$ cat src/rtl/fetch_queue_if.sv
// Instruction-memory and dispatch-side signals of the fetch front end.
// master = fetch_queue, slave = imem model / dispatch stage.
interface fetch_queue_if #(
    parameter int PC_WIDTH = 64
);
    logic                out_imem_req;
    logic [PC_WIDTH-1:0] out_imem_addr;
    logic [31:0]         in_imem_rdata;
    logic                out_valid;
    logic [31:0]         out_insnbits;
    logic [PC_WIDTH-1:0] out_pc;
    logic                in_stall;
    logic                in_redirect;
    logic [PC_WIDTH-1:0] in_redirect_pc;
    logic                out_fetch_done;

    modport master (
        output out_imem_req, out_imem_addr, out_valid, out_insnbits, out_pc, out_fetch_done,
        input  in_imem_rdata, in_stall, in_redirect, in_redirect_pc
    );

    modport slave (
        input  out_imem_req, out_imem_addr, out_valid, out_insnbits, out_pc, out_fetch_done,
        output in_imem_rdata, in_stall, in_redirect, in_redirect_pc
    );
endinterface

$ cat src/rtl/fetch_queue.sv
// Instruction-fetch front end: PC owner, single-outstanding imem reader and in-order FIFO.
// Optional macro FETCH_STATIC_B_EN: follow unconditional B in the fetch stage (one bubble).
module fetch_queue #(
    parameter int QUEUE_DEPTH = 4,
    parameter int PC_WIDTH    = 64
) (
    input  logic                in_clk,
    input  logic                in_rst,
    input  logic [PC_WIDTH-1:0] in_start_pc,
    fetch_queue_if.master       bus
);
    localparam int PTR_W = $clog2(QUEUE_DEPTH);
    localparam int CNT_W = PTR_W + 1;

    logic [PC_WIDTH-1:0] pc_r, pc_nx;
    logic                if_valid_r, if_valid_nx;
    logic [PC_WIDTH-1:0] if_pc_r, if_pc_nx;
    logic                halted_r, halted_nx;
    logic [PTR_W-1:0]    head_r, head_nx;
    logic [PTR_W-1:0]    tail_r, tail_nx;
    logic [CNT_W-1:0]    count_r, count_nx;

    logic [31:0]         mem_insn_r [QUEUE_DEPTH];
    logic [PC_WIDTH-1:0] mem_pc_r   [QUEUE_DEPTH];

    logic                valid_r, valid_nx;
    logic [31:0]         insn_r, insn_nx;
    logic [PC_WIDTH-1:0] head_pc_r, head_pc_nx;
    logic                done_r, done_nx;

    logic [CNT_W:0]      occ_s;
    logic                req_s;
    logic                push_s;
    logic                pop_s;
    logic                is_hlt_s;

    function automatic logic hlt_match(input logic [31:0] word);
        return (word & 32'hFFE0_001F) == 32'hD440_0000;
    endfunction

    // Issue/push/pop qualifiers; occupancy deliberately ignores a same-cycle pop.
    always_comb begin
        occ_s    = {1'b0, count_r} + {{CNT_W{1'b0}}, if_valid_r};
        req_s    = !in_rst && !halted_r && !bus.in_redirect && (occ_s < (CNT_W+1)'(QUEUE_DEPTH));
        push_s   = if_valid_r && !in_rst && !bus.in_redirect;
        pop_s    = valid_r && !bus.in_stall && !in_rst && !bus.in_redirect;
        is_hlt_s = hlt_match(bus.in_imem_rdata);
    end

    // Next-state for PC, in-flight tracking, halt flag and FIFO pointers.
    always_comb begin
        pc_nx       = pc_r;
        if_valid_nx = if_valid_r;
        if_pc_nx    = if_pc_r;
        halted_nx   = halted_r;
        head_nx     = head_r;
        tail_nx     = tail_r;
        count_nx    = count_r;
        if (bus.in_redirect) begin
            pc_nx       = bus.in_redirect_pc & ~(PC_WIDTH'(3));
            if_valid_nx = 1'b0;
            halted_nx   = 1'b0;
            head_nx     = {PTR_W{1'b0}};
            tail_nx     = {PTR_W{1'b0}};
            count_nx    = {CNT_W{1'b0}};
        end else begin
            if (push_s) begin
                tail_nx = tail_r + PTR_W'(1);
            end else begin
                tail_nx = tail_r;
            end
            if (pop_s) begin
                head_nx = head_r + PTR_W'(1);
            end else begin
                head_nx = head_r;
            end
            case ({push_s, pop_s})
                2'b10:   count_nx = count_r + CNT_W'(1);
                2'b01:   count_nx = count_r - CNT_W'(1);
                default: count_nx = count_r;
            endcase
            if (push_s && is_hlt_s) begin
                halted_nx = 1'b1;
            end else begin
                halted_nx = halted_r;
            end
            if (req_s) begin
                if_pc_nx = pc_r;
            end else begin
                if_pc_nx = if_pc_r;
            end
`ifdef FETCH_STATIC_B_EN
            // A taken B retargets the PC and kills whatever was issued alongside it.
            if (push_s && (bus.in_imem_rdata[31:26] == 6'b000101)) begin
                pc_nx       = if_pc_r + {{(PC_WIDTH-28){bus.in_imem_rdata[25]}},
                                         bus.in_imem_rdata[25:0], 2'b00};
                if_valid_nx = 1'b0;
            end else if (req_s) begin
                pc_nx       = pc_r + PC_WIDTH'(4);
                if_valid_nx = 1'b1;
            end else begin
                pc_nx       = pc_r;
                if_valid_nx = 1'b0;
            end
`else
            if (req_s) begin
                pc_nx       = pc_r + PC_WIDTH'(4);
                if_valid_nx = 1'b1;
            end else begin
                pc_nx       = pc_r;
                if_valid_nx = 1'b0;
            end
`endif
        end
    end

    // Registered head view: a push lands at the head only when it is the sole entry next cycle.
    always_comb begin
        valid_nx   = (count_nx != {CNT_W{1'b0}});
        insn_nx    = 32'h0000_0000;
        head_pc_nx = {PC_WIDTH{1'b0}};
        if (!valid_nx) begin
            insn_nx    = 32'h0000_0000;
            head_pc_nx = {PC_WIDTH{1'b0}};
        end else if (push_s && (count_nx == CNT_W'(1))) begin
            insn_nx    = bus.in_imem_rdata;
            head_pc_nx = if_pc_r;
        end else begin
            insn_nx    = mem_insn_r[head_nx];
            head_pc_nx = mem_pc_r[head_nx];
        end
        done_nx = halted_nx && (count_nx == {CNT_W{1'b0}}) && !if_valid_nx;
    end

    // Control and output registers with synchronous reset.
    always_ff @(posedge in_clk) begin
        if (in_rst) begin
            pc_r       <= in_start_pc & ~(PC_WIDTH'(3));
            if_valid_r <= 1'b0;
            if_pc_r    <= {PC_WIDTH{1'b0}};
            halted_r   <= 1'b0;
            head_r     <= {PTR_W{1'b0}};
            tail_r     <= {PTR_W{1'b0}};
            count_r    <= {CNT_W{1'b0}};
            valid_r    <= 1'b0;
            insn_r     <= 32'h0000_0000;
            head_pc_r  <= {PC_WIDTH{1'b0}};
            done_r     <= 1'b0;
        end else begin
            pc_r       <= pc_nx;
            if_valid_r <= if_valid_nx;
            if_pc_r    <= if_pc_nx;
            halted_r   <= halted_nx;
            head_r     <= head_nx;
            tail_r     <= tail_nx;
            count_r    <= count_nx;
            valid_r    <= valid_nx;
            insn_r     <= insn_nx;
            head_pc_r  <= head_pc_nx;
            done_r     <= done_nx;
        end
    end

    // FIFO storage; contents are qualified by count so no reset is needed.
    always_ff @(posedge in_clk) begin
        if (push_s) begin
            mem_insn_r[tail_r] <= bus.in_imem_rdata;
            mem_pc_r[tail_r]   <= if_pc_r;
        end
    end

    assign bus.out_imem_req   = req_s;
    assign bus.out_imem_addr  = pc_r;
    assign bus.out_valid      = valid_r;
    assign bus.out_insnbits   = insn_r;
    assign bus.out_pc         = head_pc_r;
    assign bus.out_fetch_done = done_r;
endmodule
$ cat src/flat_wrapper.sv
// flat-port wrapper written by rule: the top's interface ports become plain ports
module fetch_queue_flat 
#(
    parameter int QUEUE_DEPTH = 4,
    parameter int PC_WIDTH    = 64
)
  (in_clk, in_rst, in_start_pc, bus_out_imem_req, bus_out_imem_addr, bus_out_valid, bus_out_insnbits, bus_out_pc, bus_out_fetch_done, bus_in_imem_rdata, bus_in_stall, bus_in_redirect, bus_in_redirect_pc);
  fetch_queue_if #(.PC_WIDTH(PC_WIDTH)) bus_i ();
  input  logic in_clk;
  input  logic in_rst;
  input  logic [PC_WIDTH-1:0] in_start_pc;
  output wire logic [$bits(bus_i.out_imem_req)-1:0] bus_out_imem_req;
  output wire logic [$bits(bus_i.out_imem_addr)-1:0] bus_out_imem_addr;
  output wire logic [$bits(bus_i.out_valid)-1:0] bus_out_valid;
  output wire logic [$bits(bus_i.out_insnbits)-1:0] bus_out_insnbits;
  output wire logic [$bits(bus_i.out_pc)-1:0] bus_out_pc;
  output wire logic [$bits(bus_i.out_fetch_done)-1:0] bus_out_fetch_done;
  input wire logic [$bits(bus_i.in_imem_rdata)-1:0] bus_in_imem_rdata;
  input wire logic [$bits(bus_i.in_stall)-1:0] bus_in_stall;
  input wire logic [$bits(bus_i.in_redirect)-1:0] bus_in_redirect;
  input wire logic [$bits(bus_i.in_redirect_pc)-1:0] bus_in_redirect_pc;
  assign bus_out_imem_req = bus_i.out_imem_req;
  assign bus_out_imem_addr = bus_i.out_imem_addr;
  assign bus_out_valid = bus_i.out_valid;
  assign bus_out_insnbits = bus_i.out_insnbits;
  assign bus_out_pc = bus_i.out_pc;
  assign bus_out_fetch_done = bus_i.out_fetch_done;
  assign bus_i.in_imem_rdata = bus_in_imem_rdata;
  assign bus_i.in_stall = bus_in_stall;
  assign bus_i.in_redirect = bus_in_redirect;
  assign bus_i.in_redirect_pc = bus_in_redirect_pc;
  fetch_queue #(.QUEUE_DEPTH(QUEUE_DEPTH), .PC_WIDTH(PC_WIDTH)) u_core (.in_clk(in_clk), .in_rst(in_rst), .in_start_pc(in_start_pc), .bus(bus_i));
endmodule
$ cat config.mk
export PLATFORM = asap7
export DESIGN_NAME = fetch_queue_flat
export DESIGN_NICKNAME = d
export VERILOG_FILES = /design/src/rtl/fetch_queue_if.sv /design/src/rtl/fetch_queue.sv /design/src/flat_wrapper.sv
export SDC_FILE = /design/constraint.sdc
export NUM_CORES = 1
export LEC_CHECK = 0
export BUFFER_PORTS_ARGS = -buffer_cell BUFx4_ASAP7_75t_R
export CORE_UTILIZATION = 55
export CORNER = BC
export CTS_BUF_LIST = BUFx4_ASAP7_75t_R
export DETAILED_ROUTE_END_ITERATION = 8
export PLACE_DENSITY = 0.75
export SYNTH_ARGS = -nofsm -noshare
export SYNTH_HDL_FRONTEND = slang
export SYNTH_SLANG_ARGS = --single-unit
$ cat constraint.sdc
# times in ps, capacitances in fF
create_clock -name in_clk -period 1290 [get_ports in_clk]
set_input_delay 387 -clock in_clk [delete_from_list [all_inputs] [get_ports in_clk]]
set_output_delay 387 -clock in_clk [all_outputs]
set_load 5 [all_outputs]
==> flow_metrics.tcl, run 1 <==
set metrics [dict create \
    p_leak_nw 297 \
    arrival_ps 855 \
    syn_inst 3272 \
    grt_overflow_total 0 \
    p_int_w 0.00126 \
    slew_viol_final 0 \
    first_iter_violations 769 \
    synth-seq-cells 605 \
    place_congestion 0.571 \
    drive_gt1_share_pct 36.7 \
    cap_violations 0 \
    max-vdd-ir-drop_v 0.00165 \
    crit_chain "BUFx4, NOR2x1, NAND2x1, INVx3, BUFx4" \
    drc 0 \
    vias 30300 \
    initial_core_util_pct 55.2 \
    clock_sinks 605 \
    postCtsSetupRepairBufs 0 \
    multiInputGateArea_um2 193 \
    place_ws_ps 81.7 \
    cp.required_ps 903 \
    slowest_stage "NOR2x1" \
    fin_skew_ps 5.93 \
    maxSlewHeadroom_pct 11.3 \
    firstDrtPassIters 6 \
    power.share.combinational_pct 18.2 \
    dpl.hpwl_mm 6.28 \
    clkPwrFrac_pct 30.9 \
    register_area_um2 176 \
    pin_count 327 \
    ys_seq_area_share_pct 42.9 \
    die_area_um2 862 \
    rsz0062_at_grt "false" \
    cts-root-buf "BUFx4" \
    netSwitchingFraction_pct 26.1 \
    ctsHoldBuffers 0 \
    portBuffers 318 \
    die_x_um 29.4 \
    grt_max_degree 128 \
    antenna_left 0 \
    nFillCells 3848 \
    max-clock-path-buffers 3 \
    layout.nets 3549 \
    critical_path.max_fanout 89 \
    grt_pass1_vias 27900 \
    setup_viol 0 \
    fmax_ghz 0.805 \
    status "finished clean" \
    clk_latency_ps 82 \
    critical_path.max_stage_delay_ps 122 \
    placed_cell_area_um2 430 \
    syn_area_per_cell_um2 0.126 \
    timing.final.crit_share_pct 96.3 \
    final_cell_area_um2 445 \
    setup_slack_ps 47.6 \
    syn_area_um2 412 \
    min_period_ps 1242 \
    totalNegativeSetupSlack_ps 0 \
    worst_path_most_repeated_cell "BUFx4" \
    powerDensity_nw_per_um2 3840 \
    wirelength_mm 10.3 \
    numCtsBuffers 103 \
    final_cells 3689 \
    power.switching_w 0.000447 \
    yosysWarningCount 1 \
    cts_resized 0 \
    dp.cells 3532 \
    cts.clk_slew.worst_paths_ps 13 \
    diodes 0 \
    grt_first_pass_wirelength_mm 15.4 \
    setup.worst_path.class "in -> out" \
    hp-class "reg -> reg" \
    htreeDepth 3 \
    avgViaCountPerCell 8.22 \
    yosysUniqueCellTypes 36 \
    die_h_um 29.4 \
    end_kind "output port" \
    start_kind "primary input" \
    wl_per_cell_um 2.80 \
    worst_pin_slew_ps 284 \
    seqPwrFrac_pct 50.9 \
    coreArea_um2 745 \
    grtUsageTotal_pct 14.0 \
    whs_ps 37.8 \
    area_growth_pct 8.20 \
    num_rows 101 \
    cts_tree "built" \
    hold_viol_final 0 \
]
## layout make-up
class / count / share of cell area, %
clock buffer: 150 / 3.44
clock inverter: 7 / 0.0949
inverter: 439 / 4.32
multi-input combinational: 1897 / 43.2
sequential: 605 / 39.6
tap: 253 / 1.66
tie: 4 / 0.0393
timing repair buffer: 334 / 7.61
## flip-flops by register name (all words and copies together), names as in the netlist
name                       count
u_core.halted_r                1
u_core.bus.out_insnbits       32
u_core.bus.out_fetch_done      1
u_core.bus.out_imem_addr      62
u_core.bus.out_pc             62
u_core.mem_insn_r            128
u_core.bus.out_valid           1
u_core.count_r                 3
u_core.tail_r                  2
u_core.if_valid_r              1
u_core.mem_pc_r              248
u_core.head_r                  2
u_core.if_pc_r                62
## cell usage in the layout, fill, tap and decap left out, types with 8 or more instances in the layout
cell type  Yosys  final
OA211x2      382    382
OR4x1         44     42
OR3x1        137    136
DFFHQNx1     605    605
AND3x1        17     13
OA222x2        8      8
NOR2x1       110    107
AND2x2       244    244
OR2x2         18     17
NAND2x1      347    347
AOI21x1      203    203
INVx1        439    437
AO21x1       178    178
OAI21x1       19     19
BUFx4          0    468
AO32x1        16     16
XNOR2x2       15     15
AO221x1       24     24
BUFx3          1     15
OA21x2        85     85
OR5x1         21     21
## worst paths after layout
| kind | startpoint | cells past startpoint | to | slack, ps |
|---|---|---|---|---|
| setup reg to reg | u_core.if_valid_r$_SDFF_PP0_ | 8 | u_core.bus.out_imem_addr[51]$_DFFE_PP_ | 783 |
| hold reg to reg | u_core.halted_r$_SDFF_PP0_ | 1 | u_core.halted_r$_SDFF_PP0_ | 38 |
| hold / removal | u_core.halted_r$_SDFF_PP0_ | 1 | u_core.halted_r$_SDFF_PP0_ | 38 |
| setup / recovery | bus_in_redirect | 5 | bus_out_imem_req | 48 |
## per-layer routing
metal	routed length, µm	GRT usage [%]	part of all wire, %
M7	1	0	0.0097
M6	7	0	0.068
M5	338	3.28	3.3
M4	1200	3.39	12
M3	5110	29.4	49
M2	3680	31.9	36
## per-stage QoR
step                total power (W)  utilization (%)
global placement            0.00119             57.7
CTS                         0.00171             59.8
detailed placement          0.00120             57.7
finish                      0.00171             59.8
floorplan                   0.00114                -
global route                0.00175             59.8
## critical path, delay by kind of cell
kind          cells  cell delay, ps
buf+inv           3             164
simple gates      2             234
## Yosys cell counts
| cell | number | area [µm²] |
|---|---|---|
| INVx1 | 439 | 19.2 |
| NOR2x1 | 110 | 9.62 |
| OAI22x1 | 6 | 0.875 |
| XNOR2x2 | 15 | 2.41 |
| AO22x1 | 1 | 0.131 |
| AOI22x1 | 3 | 0.437 |
| NOR3x1 | 2 | 0.321 |
| NAND3x1 | 1 | 0.160 |
| BUFx6f | 1 | 0.146 |
| OR3x1 | 137 | 12.0 |
| FAx1 | 1 | 0.204 |
| AOI221x1 | 3 | 0.612 |
| OA222x2 | 8 | 1.40 |
| OA211x2 | 382 | 44.6 |
| XOR2x2 | 2 | 0.321 |
| OA33x2 | 1 | 0.146 |
| BUFx2 | 328 | 23.9 |
| AOI211x1 | 5 | 0.875 |
| AO221x1 | 24 | 3.50 |
| DFFHQNx1 | 605 | 176 |
| AO21x1 | 178 | 15.6 |
| AND4x1 | 1 | 0.102 |
| AO222x2 | 2 | 0.350 |
| OAI21x1 | 19 | 2.22 |
| AO32x1 | 16 | 1.87 |
| BUFx3 | 1 | 0.0875 |
| OR4x1 | 44 | 4.49 |
| OR2x2 | 18 | 1.57 |
| AND2x2 | 244 | 21.3 |
| NAND2x1 | 347 | 30.4 |
| AND3x1 | 17 | 1.49 |
| TIELOx1 | 1 | 0.0437 |
| AOI21x1 | 203 | 23.7 |
| OA21x2 | 85 | 8.68 |
| OR5x1 | 21 | 2.45 |
| OR3x2 | 1 | 0.102 |
## power by group through the flow
stage | Clock, W | Combinational (W) | Sequential [W]
6_report | 0.000528 | 0.000312 | 0.000870
5_1_grt | 0.000553 | 0.000323 | 0.000874
4_1_cts | 0.000528 | 0.000310 | 0.000870
3_5_place_dp | 0 | 0.000309 | 0.000892
3_3_place_gp | 0 | 0.000304 | 0.000890
2_1_floorplan | 0 | 0.000275 | 0.000866
## cells by family after synthesis
group                    synth area share, %
AND/OR/NAND/NOR                         20.4
AO/OA/AOI/OAI                           25.5
buffers and inverters                   10.5
flip-flops                              42.9
XOR/XNOR                               0.662
adder cells (fa/ha/maj)               0.0496
other                                 0.0106
Note: power is estimated with default switching activity, not from simulation.
==> run 2: changes to the inputs <==
--- a/config.mk
+++ b/config.mk
@@ -5,12 +5,14 @@
 export SDC_FILE = /design/constraint.sdc
 export NUM_CORES = 1
 export LEC_CHECK = 0
-export BUFFER_PORTS_ARGS = -buffer_cell BUFx4_ASAP7_75t_R
-export CORE_UTILIZATION = 55
+export CELL_PAD_IN_SITES_DETAIL_PLACEMENT = 2
+export CELL_PAD_IN_SITES_GLOBAL_PLACEMENT = 2
+export CORE_UTILIZATION = 46
 export CORNER = BC
 export CTS_BUF_LIST = BUFx4_ASAP7_75t_R
 export DETAILED_ROUTE_END_ITERATION = 8
-export PLACE_DENSITY = 0.75
+export DONT_BUFFER_PORTS = 1
+export PLACE_DENSITY = 0.87
 export SYNTH_ARGS = -nofsm -noshare
 export SYNTH_HDL_FRONTEND = slang
 export SYNTH_SLANG_ARGS = --single-unit
==> run 2 against run 1 <==
The run now ends with slew limit unresolved; fmax is 20% higher; design area is 6.7% lower; utilization is 13 points lower; clock-buffer cell count is 8 higher; setup slack better by 200 ps; hold slack better by 2.0 ps; global-route usage is 0.53 points lower; critical path type unchanged; critical endpoint unchanged; largest cell class unchanged.
==> flow_metrics.tcl, run 2 (synthesis results as in run 1) <==
set metrics [dict create \
    status "finished with violations" \
    violations "slew limit" \
    place_ws_ps 251 \
    final_cell_area_um2 416 \
    r2r_setup_slack_ps 772 \
    dpl.hpwl_mm 7.19 \
    start_kind "primary input" \
    die_x_um 31.9 \
    place_congestion 0.572 \
    power.switching_w 0.000455 \
    clock_sinks 605 \
    cts.clk_slew.worst_paths_ps 13 \
    setup_slack_ps 251 \
    whs_path_depth 1 \
    num_rows 110 \
    hp-class "reg -> reg" \
    placed_cell_area_um2 398 \
    first_iter_violations 711 \
    critical_path.max_stage_delay_ps 74 \
    area_growth_pct 0.942 \
    max-clock-path-buffers 3 \
    register_area_um2 176 \
    cap_violations 0 \
    crit_chain "NOR2x1, BUFx3, NAND2x1, INVx3" \
    p_int_w 0.00125 \
    critical_path.max_fanout 89 \
    cts_resized 0 \
    holdPathEnd "u_core.halted_r$_SDFF_PP0_" \
    top_regs "u_core.mem_pc_r: 248 flops, u_core.mem_insn_r: 128 flops" \
    initial_core_util_pct 46.4 \
    cts-root-buf "BUFx4" \
    nFillCells 5519 \
    coreArea_um2 887 \
    timing.final.crit_share_pct 80.5 \
    layout_common_cells "DFFHQNx1, INVx1, OA211x2" \
    portBuffers 0 \
    clkPwrFrac_pct 32.9 \
    max-vdd-ir-drop_v 0.00100 \
    slew_viol_final 32 \
    numCtsBuffers 107 \
    die_area_um2 1020 \
    drive_gt1_share_pct 30.8 \
    fmax_ghz 0.963 \
    largest-register "u_core.mem_pc_r" \
    ctsHoldBuffers 0 \
    r2r_cells 8 \
    drc 0 \
    r2r_start "u_core.if_valid_r$_SDFF_PP0_" \
    multiInputGateArea_um2 193 \
    wl_per_cell_um 3.43 \
    cts_tree "built" \
    min-delay-start "u_core.halted_r$_SDFF_PP0_" \
    worst_pin_slew_ps 356 \
    firstDrtPassIters 4 \
    grt_first_pass_wirelength_mm 16.8 \
    maxSlewHeadroom_pct -11.4 \
    final_core_util_pct 46.8 \
    postCtsSetupRepairBufs 0 \
    setup_viol 0 \
    diodes 0 \
    grtUsageTotal_pct 13.4 \
    layout_commonest_cell "DFFHQNx1" \
    htreeDepth 3 \
    pin_count 327 \
    die_h_um 31.9 \
    hold_viol_final 0 \
    slowest_stage "NAND2x1" \
    grt_overflow_total 0 \
    seqPwrFrac_pct 51.2 \
    antenna_left 0 \
    wirelength_mm 11.7 \
    fin_skew_ps 8.73 \
    r2r-end "u_core.bus.out_imem_addr[51]$_DFFE_PP_" \
    power.share.combinational_pct 15.8 \
    setup.worst_path.class "in -> out" \
    vias 29300 \
    avgViaCountPerCell 8.57 \
    arrival_ps 652 \
    netSwitchingFraction_pct 26.7 \
    wirelength_m2_mm 4.32 \
    dr_wl_m3_mm 5.75 \
    largest_reg_flops 248 \
    cp.required_ps 903 \
    p_leak_nw 271 \
    grt_max_degree 105 \
    totalNegativeSetupSlack_ps 0 \
    end_kind "output port" \
    rsz0062_at_grt "false" \
    grt_pass1_vias 28500 \
    clk_latency_ps 86 \
    layout.nets 3238 \
    route.m4.wl_mm 1.15 \
    min_period_ps 1039 \
    power_w 0.00170 \
    powerDensity_nw_per_um2 4100 \
]
run 2: final cells by class:
type / count / share of cell area (%)
clock buffers: 158 / 3.88
clock inverters: 19 / 0.281
inverters: 439 / 4.63
multi-input cells: 1897 / 46.3
flip-flops and latches: 605 / 42.5
well taps: 276 / 1.94
tie cells: 4 / 0.0421
repair buffers: 19 / 0.428
run 2: worst max path at each step:
stage,startpoint,to,cells past startpoint,slack (ps)
2_1_floorplan,bus_in_redirect,bus_out_imem_req,7,356
3_3_place_gp,bus_in_redirect,bus_out_imem_req,4,281
3_5_place_dp,bus_in_redirect,bus_out_imem_req,4,251
4_1_cts,bus_in_redirect,bus_out_imem_req,4,280
5_1_grt,bus_in_redirect,bus_out_imem_req,4,258
6_report,bus_in_redirect,bus_out_imem_req,4,251
run 2: layer usage:
layer / vias up / global-route usage, %
M1: 10500 / -
M7: - / 0
M3: 1825 / 28.4
M5: 2 / 3.59
M6: 0 / 0
M4: 416 / 3.95
M2: 16600 / 29.4
run 2: critical path: cells and delay by family:
| family | cells | cell delay [ps] |
|---|---|---|
| simple gates | 2 | 97 |
| buf+inv | 2 | 101 |
run 2: power by group through the flow:
stage / Clock [W] / Combinational [W] / Sequential, W
after floorplan: 0 / 0.000275 / 0.000866
after global placement: 0 / 0.000261 / 0.000892
after detailed placement: 0 / 0.000267 / 0.000895
after CTS: 0.000562 / 0.000269 / 0.000873
after global routing: 0.000590 / 0.000281 / 0.000876
final: 0.000561 / 0.000270 / 0.000873
run 2: through the flow:
stage / hold slack [ps] / cells
6_report: 39.8 / 3417
5_1_grt: 40.3 / 3417
4_1_cts: 38.6 / 3417
3_5_place_dp: 38.4 / 3240
3_3_place_gp: 38.1 / 3240
2_1_floorplan: 36.1 / 3275
==> run 3: changes to the inputs <==
--- a/config.mk
+++ b/config.mk
@@ -7,12 +7,12 @@
 export LEC_CHECK = 0
 export CELL_PAD_IN_SITES_DETAIL_PLACEMENT = 2
 export CELL_PAD_IN_SITES_GLOBAL_PLACEMENT = 2
-export CORE_UTILIZATION = 46
+export CORE_UTILIZATION = 43
 export CORNER = BC
 export CTS_BUF_LIST = BUFx4_ASAP7_75t_R
 export DETAILED_ROUTE_END_ITERATION = 8
 export DONT_BUFFER_PORTS = 1
-export PLACE_DENSITY = 0.87
+export PLACE_DENSITY = 0.82
 export SYNTH_ARGS = -nofsm -noshare
 export SYNTH_HDL_FRONTEND = slang
 export SYNTH_SLANG_ARGS = --single-unit
==> constraint.sdc (replaced) <==
# times in ps, capacitances in fF
create_clock -name in_clk -period 960 [get_ports in_clk]
set_input_delay 288 -clock in_clk [delete_from_list [all_inputs] [get_ports in_clk]]
set_output_delay 288 -clock in_clk [all_outputs]
set_load 5 [all_outputs]
==> run 3 against run 2 <==
Largest cell class unchanged; critical endpoint unchanged; flip-flop and latch count unchanged; largest power group unchanged; the run still ends with slew limit unresolved; power up 35%; critical path type unchanged; setup slack worse by 200 ps.
==> flow_metrics.tcl, run 3 (synthesis results as in run 1) <==
set metrics [dict create \
    status "finished with violations" \
    violations "slew limit" \
    clock_sinks 605 \
    ctsHoldBuffers 0 \
    dr_wl_m3_mm 5.94 \
    numCtsBuffers 106 \
    end_kind "output port" \
    nFillCells 5783 \
    first_iter_violations 657 \
    largest_reg_flops 248 \
    layout.nets 3239 \
    hold_viol_final 0 \
    route.m4.wl_mm 1.09 \
    crit_chain "NOR2x1, NAND2x1, INVx3" \
    pin_count 327 \
    drive_gt1_share_pct 31.0 \
    cap_violations 0 \
    place_congestion 0.549 \
    crit_path_end "bus_out_imem_req" \
    wl_per_cell_um 3.46 \
    totalNegativeSetupSlack_ps 0 \
    setup_viol 0 \
    area_growth_pct 1.15 \
    num_rows 114 \
    clk_latency_ps 86 \
    die_x_um 32.9 \
    layout_common_cells "DFFHQNx1, INVx1, OA211x2" \
    grt_overflow_total 0 \
    critical_path.max_fanout 89 \
    critical_path.max_stage_delay_ps 82 \
    multiInputGateArea_um2 193 \
    cts_tree "built" \
    grt_max_degree 103 \
    p_leak_nw 272 \
    rsz0062_at_grt "false" \
    wirelength_mm 11.9 \
    cts.clk_slew.worst_paths_ps 13 \
    start_kind "primary input" \
    grt_first_pass_wirelength_mm 17.2 \
    wirelength_m2_mm 4.40 \
    setup.worst_path.class "in -> out" \
    dpl.hpwl_mm 7.30 \
    antenna_left 0 \
    slew_viol_final 67 \
    final_cells 3435 \
    slowest_stage "NAND2x1" \
    largest-register "u_core.mem_pc_r" \
    cts_resized 0 \
    drc 0 \
    arrival_ps 621 \
    htreeDepth 3 \
    grtUsageTotal_pct 12.8 \
    power_w 0.00229 \
    die_area_um2 1080 \
    portBuffers 0 \
    powerDensity_nw_per_um2 5510 \
    final_cell_area_um2 416 \
    cts-root-buf "BUFx4" \
    max-clock-path-buffers 3 \
    dp.cells 3252 \
    top_regs "u_core.mem_pc_r: 248 flops, u_core.mem_insn_r: 128 flops" \
    worst_pin_slew_ps 417 \
    vias 29300 \
    max-vdd-ir-drop_v 0.00125 \
    grt_pass1_vias 28900 \
    die_h_um 32.9 \
    fmax_ghz 1.10 \
    timing.final.crit_share_pct 94.7 \
    fin_skew_ps 6.42 \
    whs_ps 38.6 \
    r2r-end "u_core.bus.out_imem_addr[42]$_DFFE_PP_" \
    min_period_ps 909 \
    layout_commonest_cell "DFFHQNx1" \
    firstDrtPassIters 4 \
    r2r_cells 8 \
    coreArea_um2 951 \
    cp-startpoint "bus_in_redirect" \
    diodes 0 \
    postCtsSetupRepairBufs 0 \
    hp-class "reg -> reg" \
    placed_cell_area_um2 399 \
    min-delay-start "u_core.halted_r$_SDFF_PP0_" \
    maxSlewHeadroom_pct -30.3 \
    avgViaCountPerCell 8.53 \
    register_area_um2 176 \
    cp.required_ps 672 \
    r2r_start "u_core.if_valid_r$_SDFF_PP0_" \
    initial_core_util_pct 43.3 \
    r2r_setup_slack_ps 436 \
]
==> run 3: layer usage <==
metal,global-route usage (%),part of all wire [%],up-vias
M1,-,-,10500
M2,27.6,37,16700
M3,27.8,50,1734
M4,3.72,9.2,389
M5,3.06,3.8,2
M6,0,0,0
M7,0,0,-
==> run 3: final cells by class <==
type / count / share of cell area [%]
Clock buffer: 154 / 3.77
Clock inverter: 29 / 0.417
Inverter: 439 / 4.62
Multi-Input combinational cell: 1897 / 46.2
Sequential cell: 605 / 42.4
Tap cell: 286 / 2.00
Tie cell: 4 / 0.0420
Timing Repair Buffer: 21 / 0.525
==> run 3: stage by stage <==
step | worst slack, ps | utilization, %
6_report | 50.9 | 43.8
5_1_grt | 118 | 43.8
4_1_cts | 141 | 43.8
3_5_place_dp | 141 | 42.0
3_3_place_gp | 141 | 42.0
2_1_floorplan | 224 | -
==> run 3: how the worst min path moves through the flow <==
| stage | to | slack [ps] | cells past startpoint |
|---|---|---|---|
| floorplan | u_core.halted_r$_SDFF_PP0_ | 36 | 1 |
| global placement | u_core.halted_r$_SDFF_PP0_ | 38 | 1 |
| detailed placement | u_core.halted_r$_SDFF_PP0_ | 38 | 1 |
| CTS | u_core.halted_r$_SDFF_PP0_ | 38 | 1 |
| global route | u_core.halted_r$_SDFF_PP0_ | 39 | 1 |
| finish | u_core.halted_r$_SDFF_PP0_ | 39 | 1 |
==> run 3: report_power, final <==
| part | total (W) | internal, W | leakage (nW) | switching, W |
|---|---|---|---|---|
| sequential | 0.00117 | 0.00108 | 90.6 | 0.0000919 |
| clock | 0.000755 | 0.000387 | 12.7 | 0.000369 |
| combinational | 0.000364 | 0.000205 | 169 | 0.000160 |
==> run 3: worst max-delay path, delay by kind of cell <==
kind / cells / cell delay (ps)
buffers and inverters: 1 / 78
AND/OR/NAND/NOR: 2 / 125
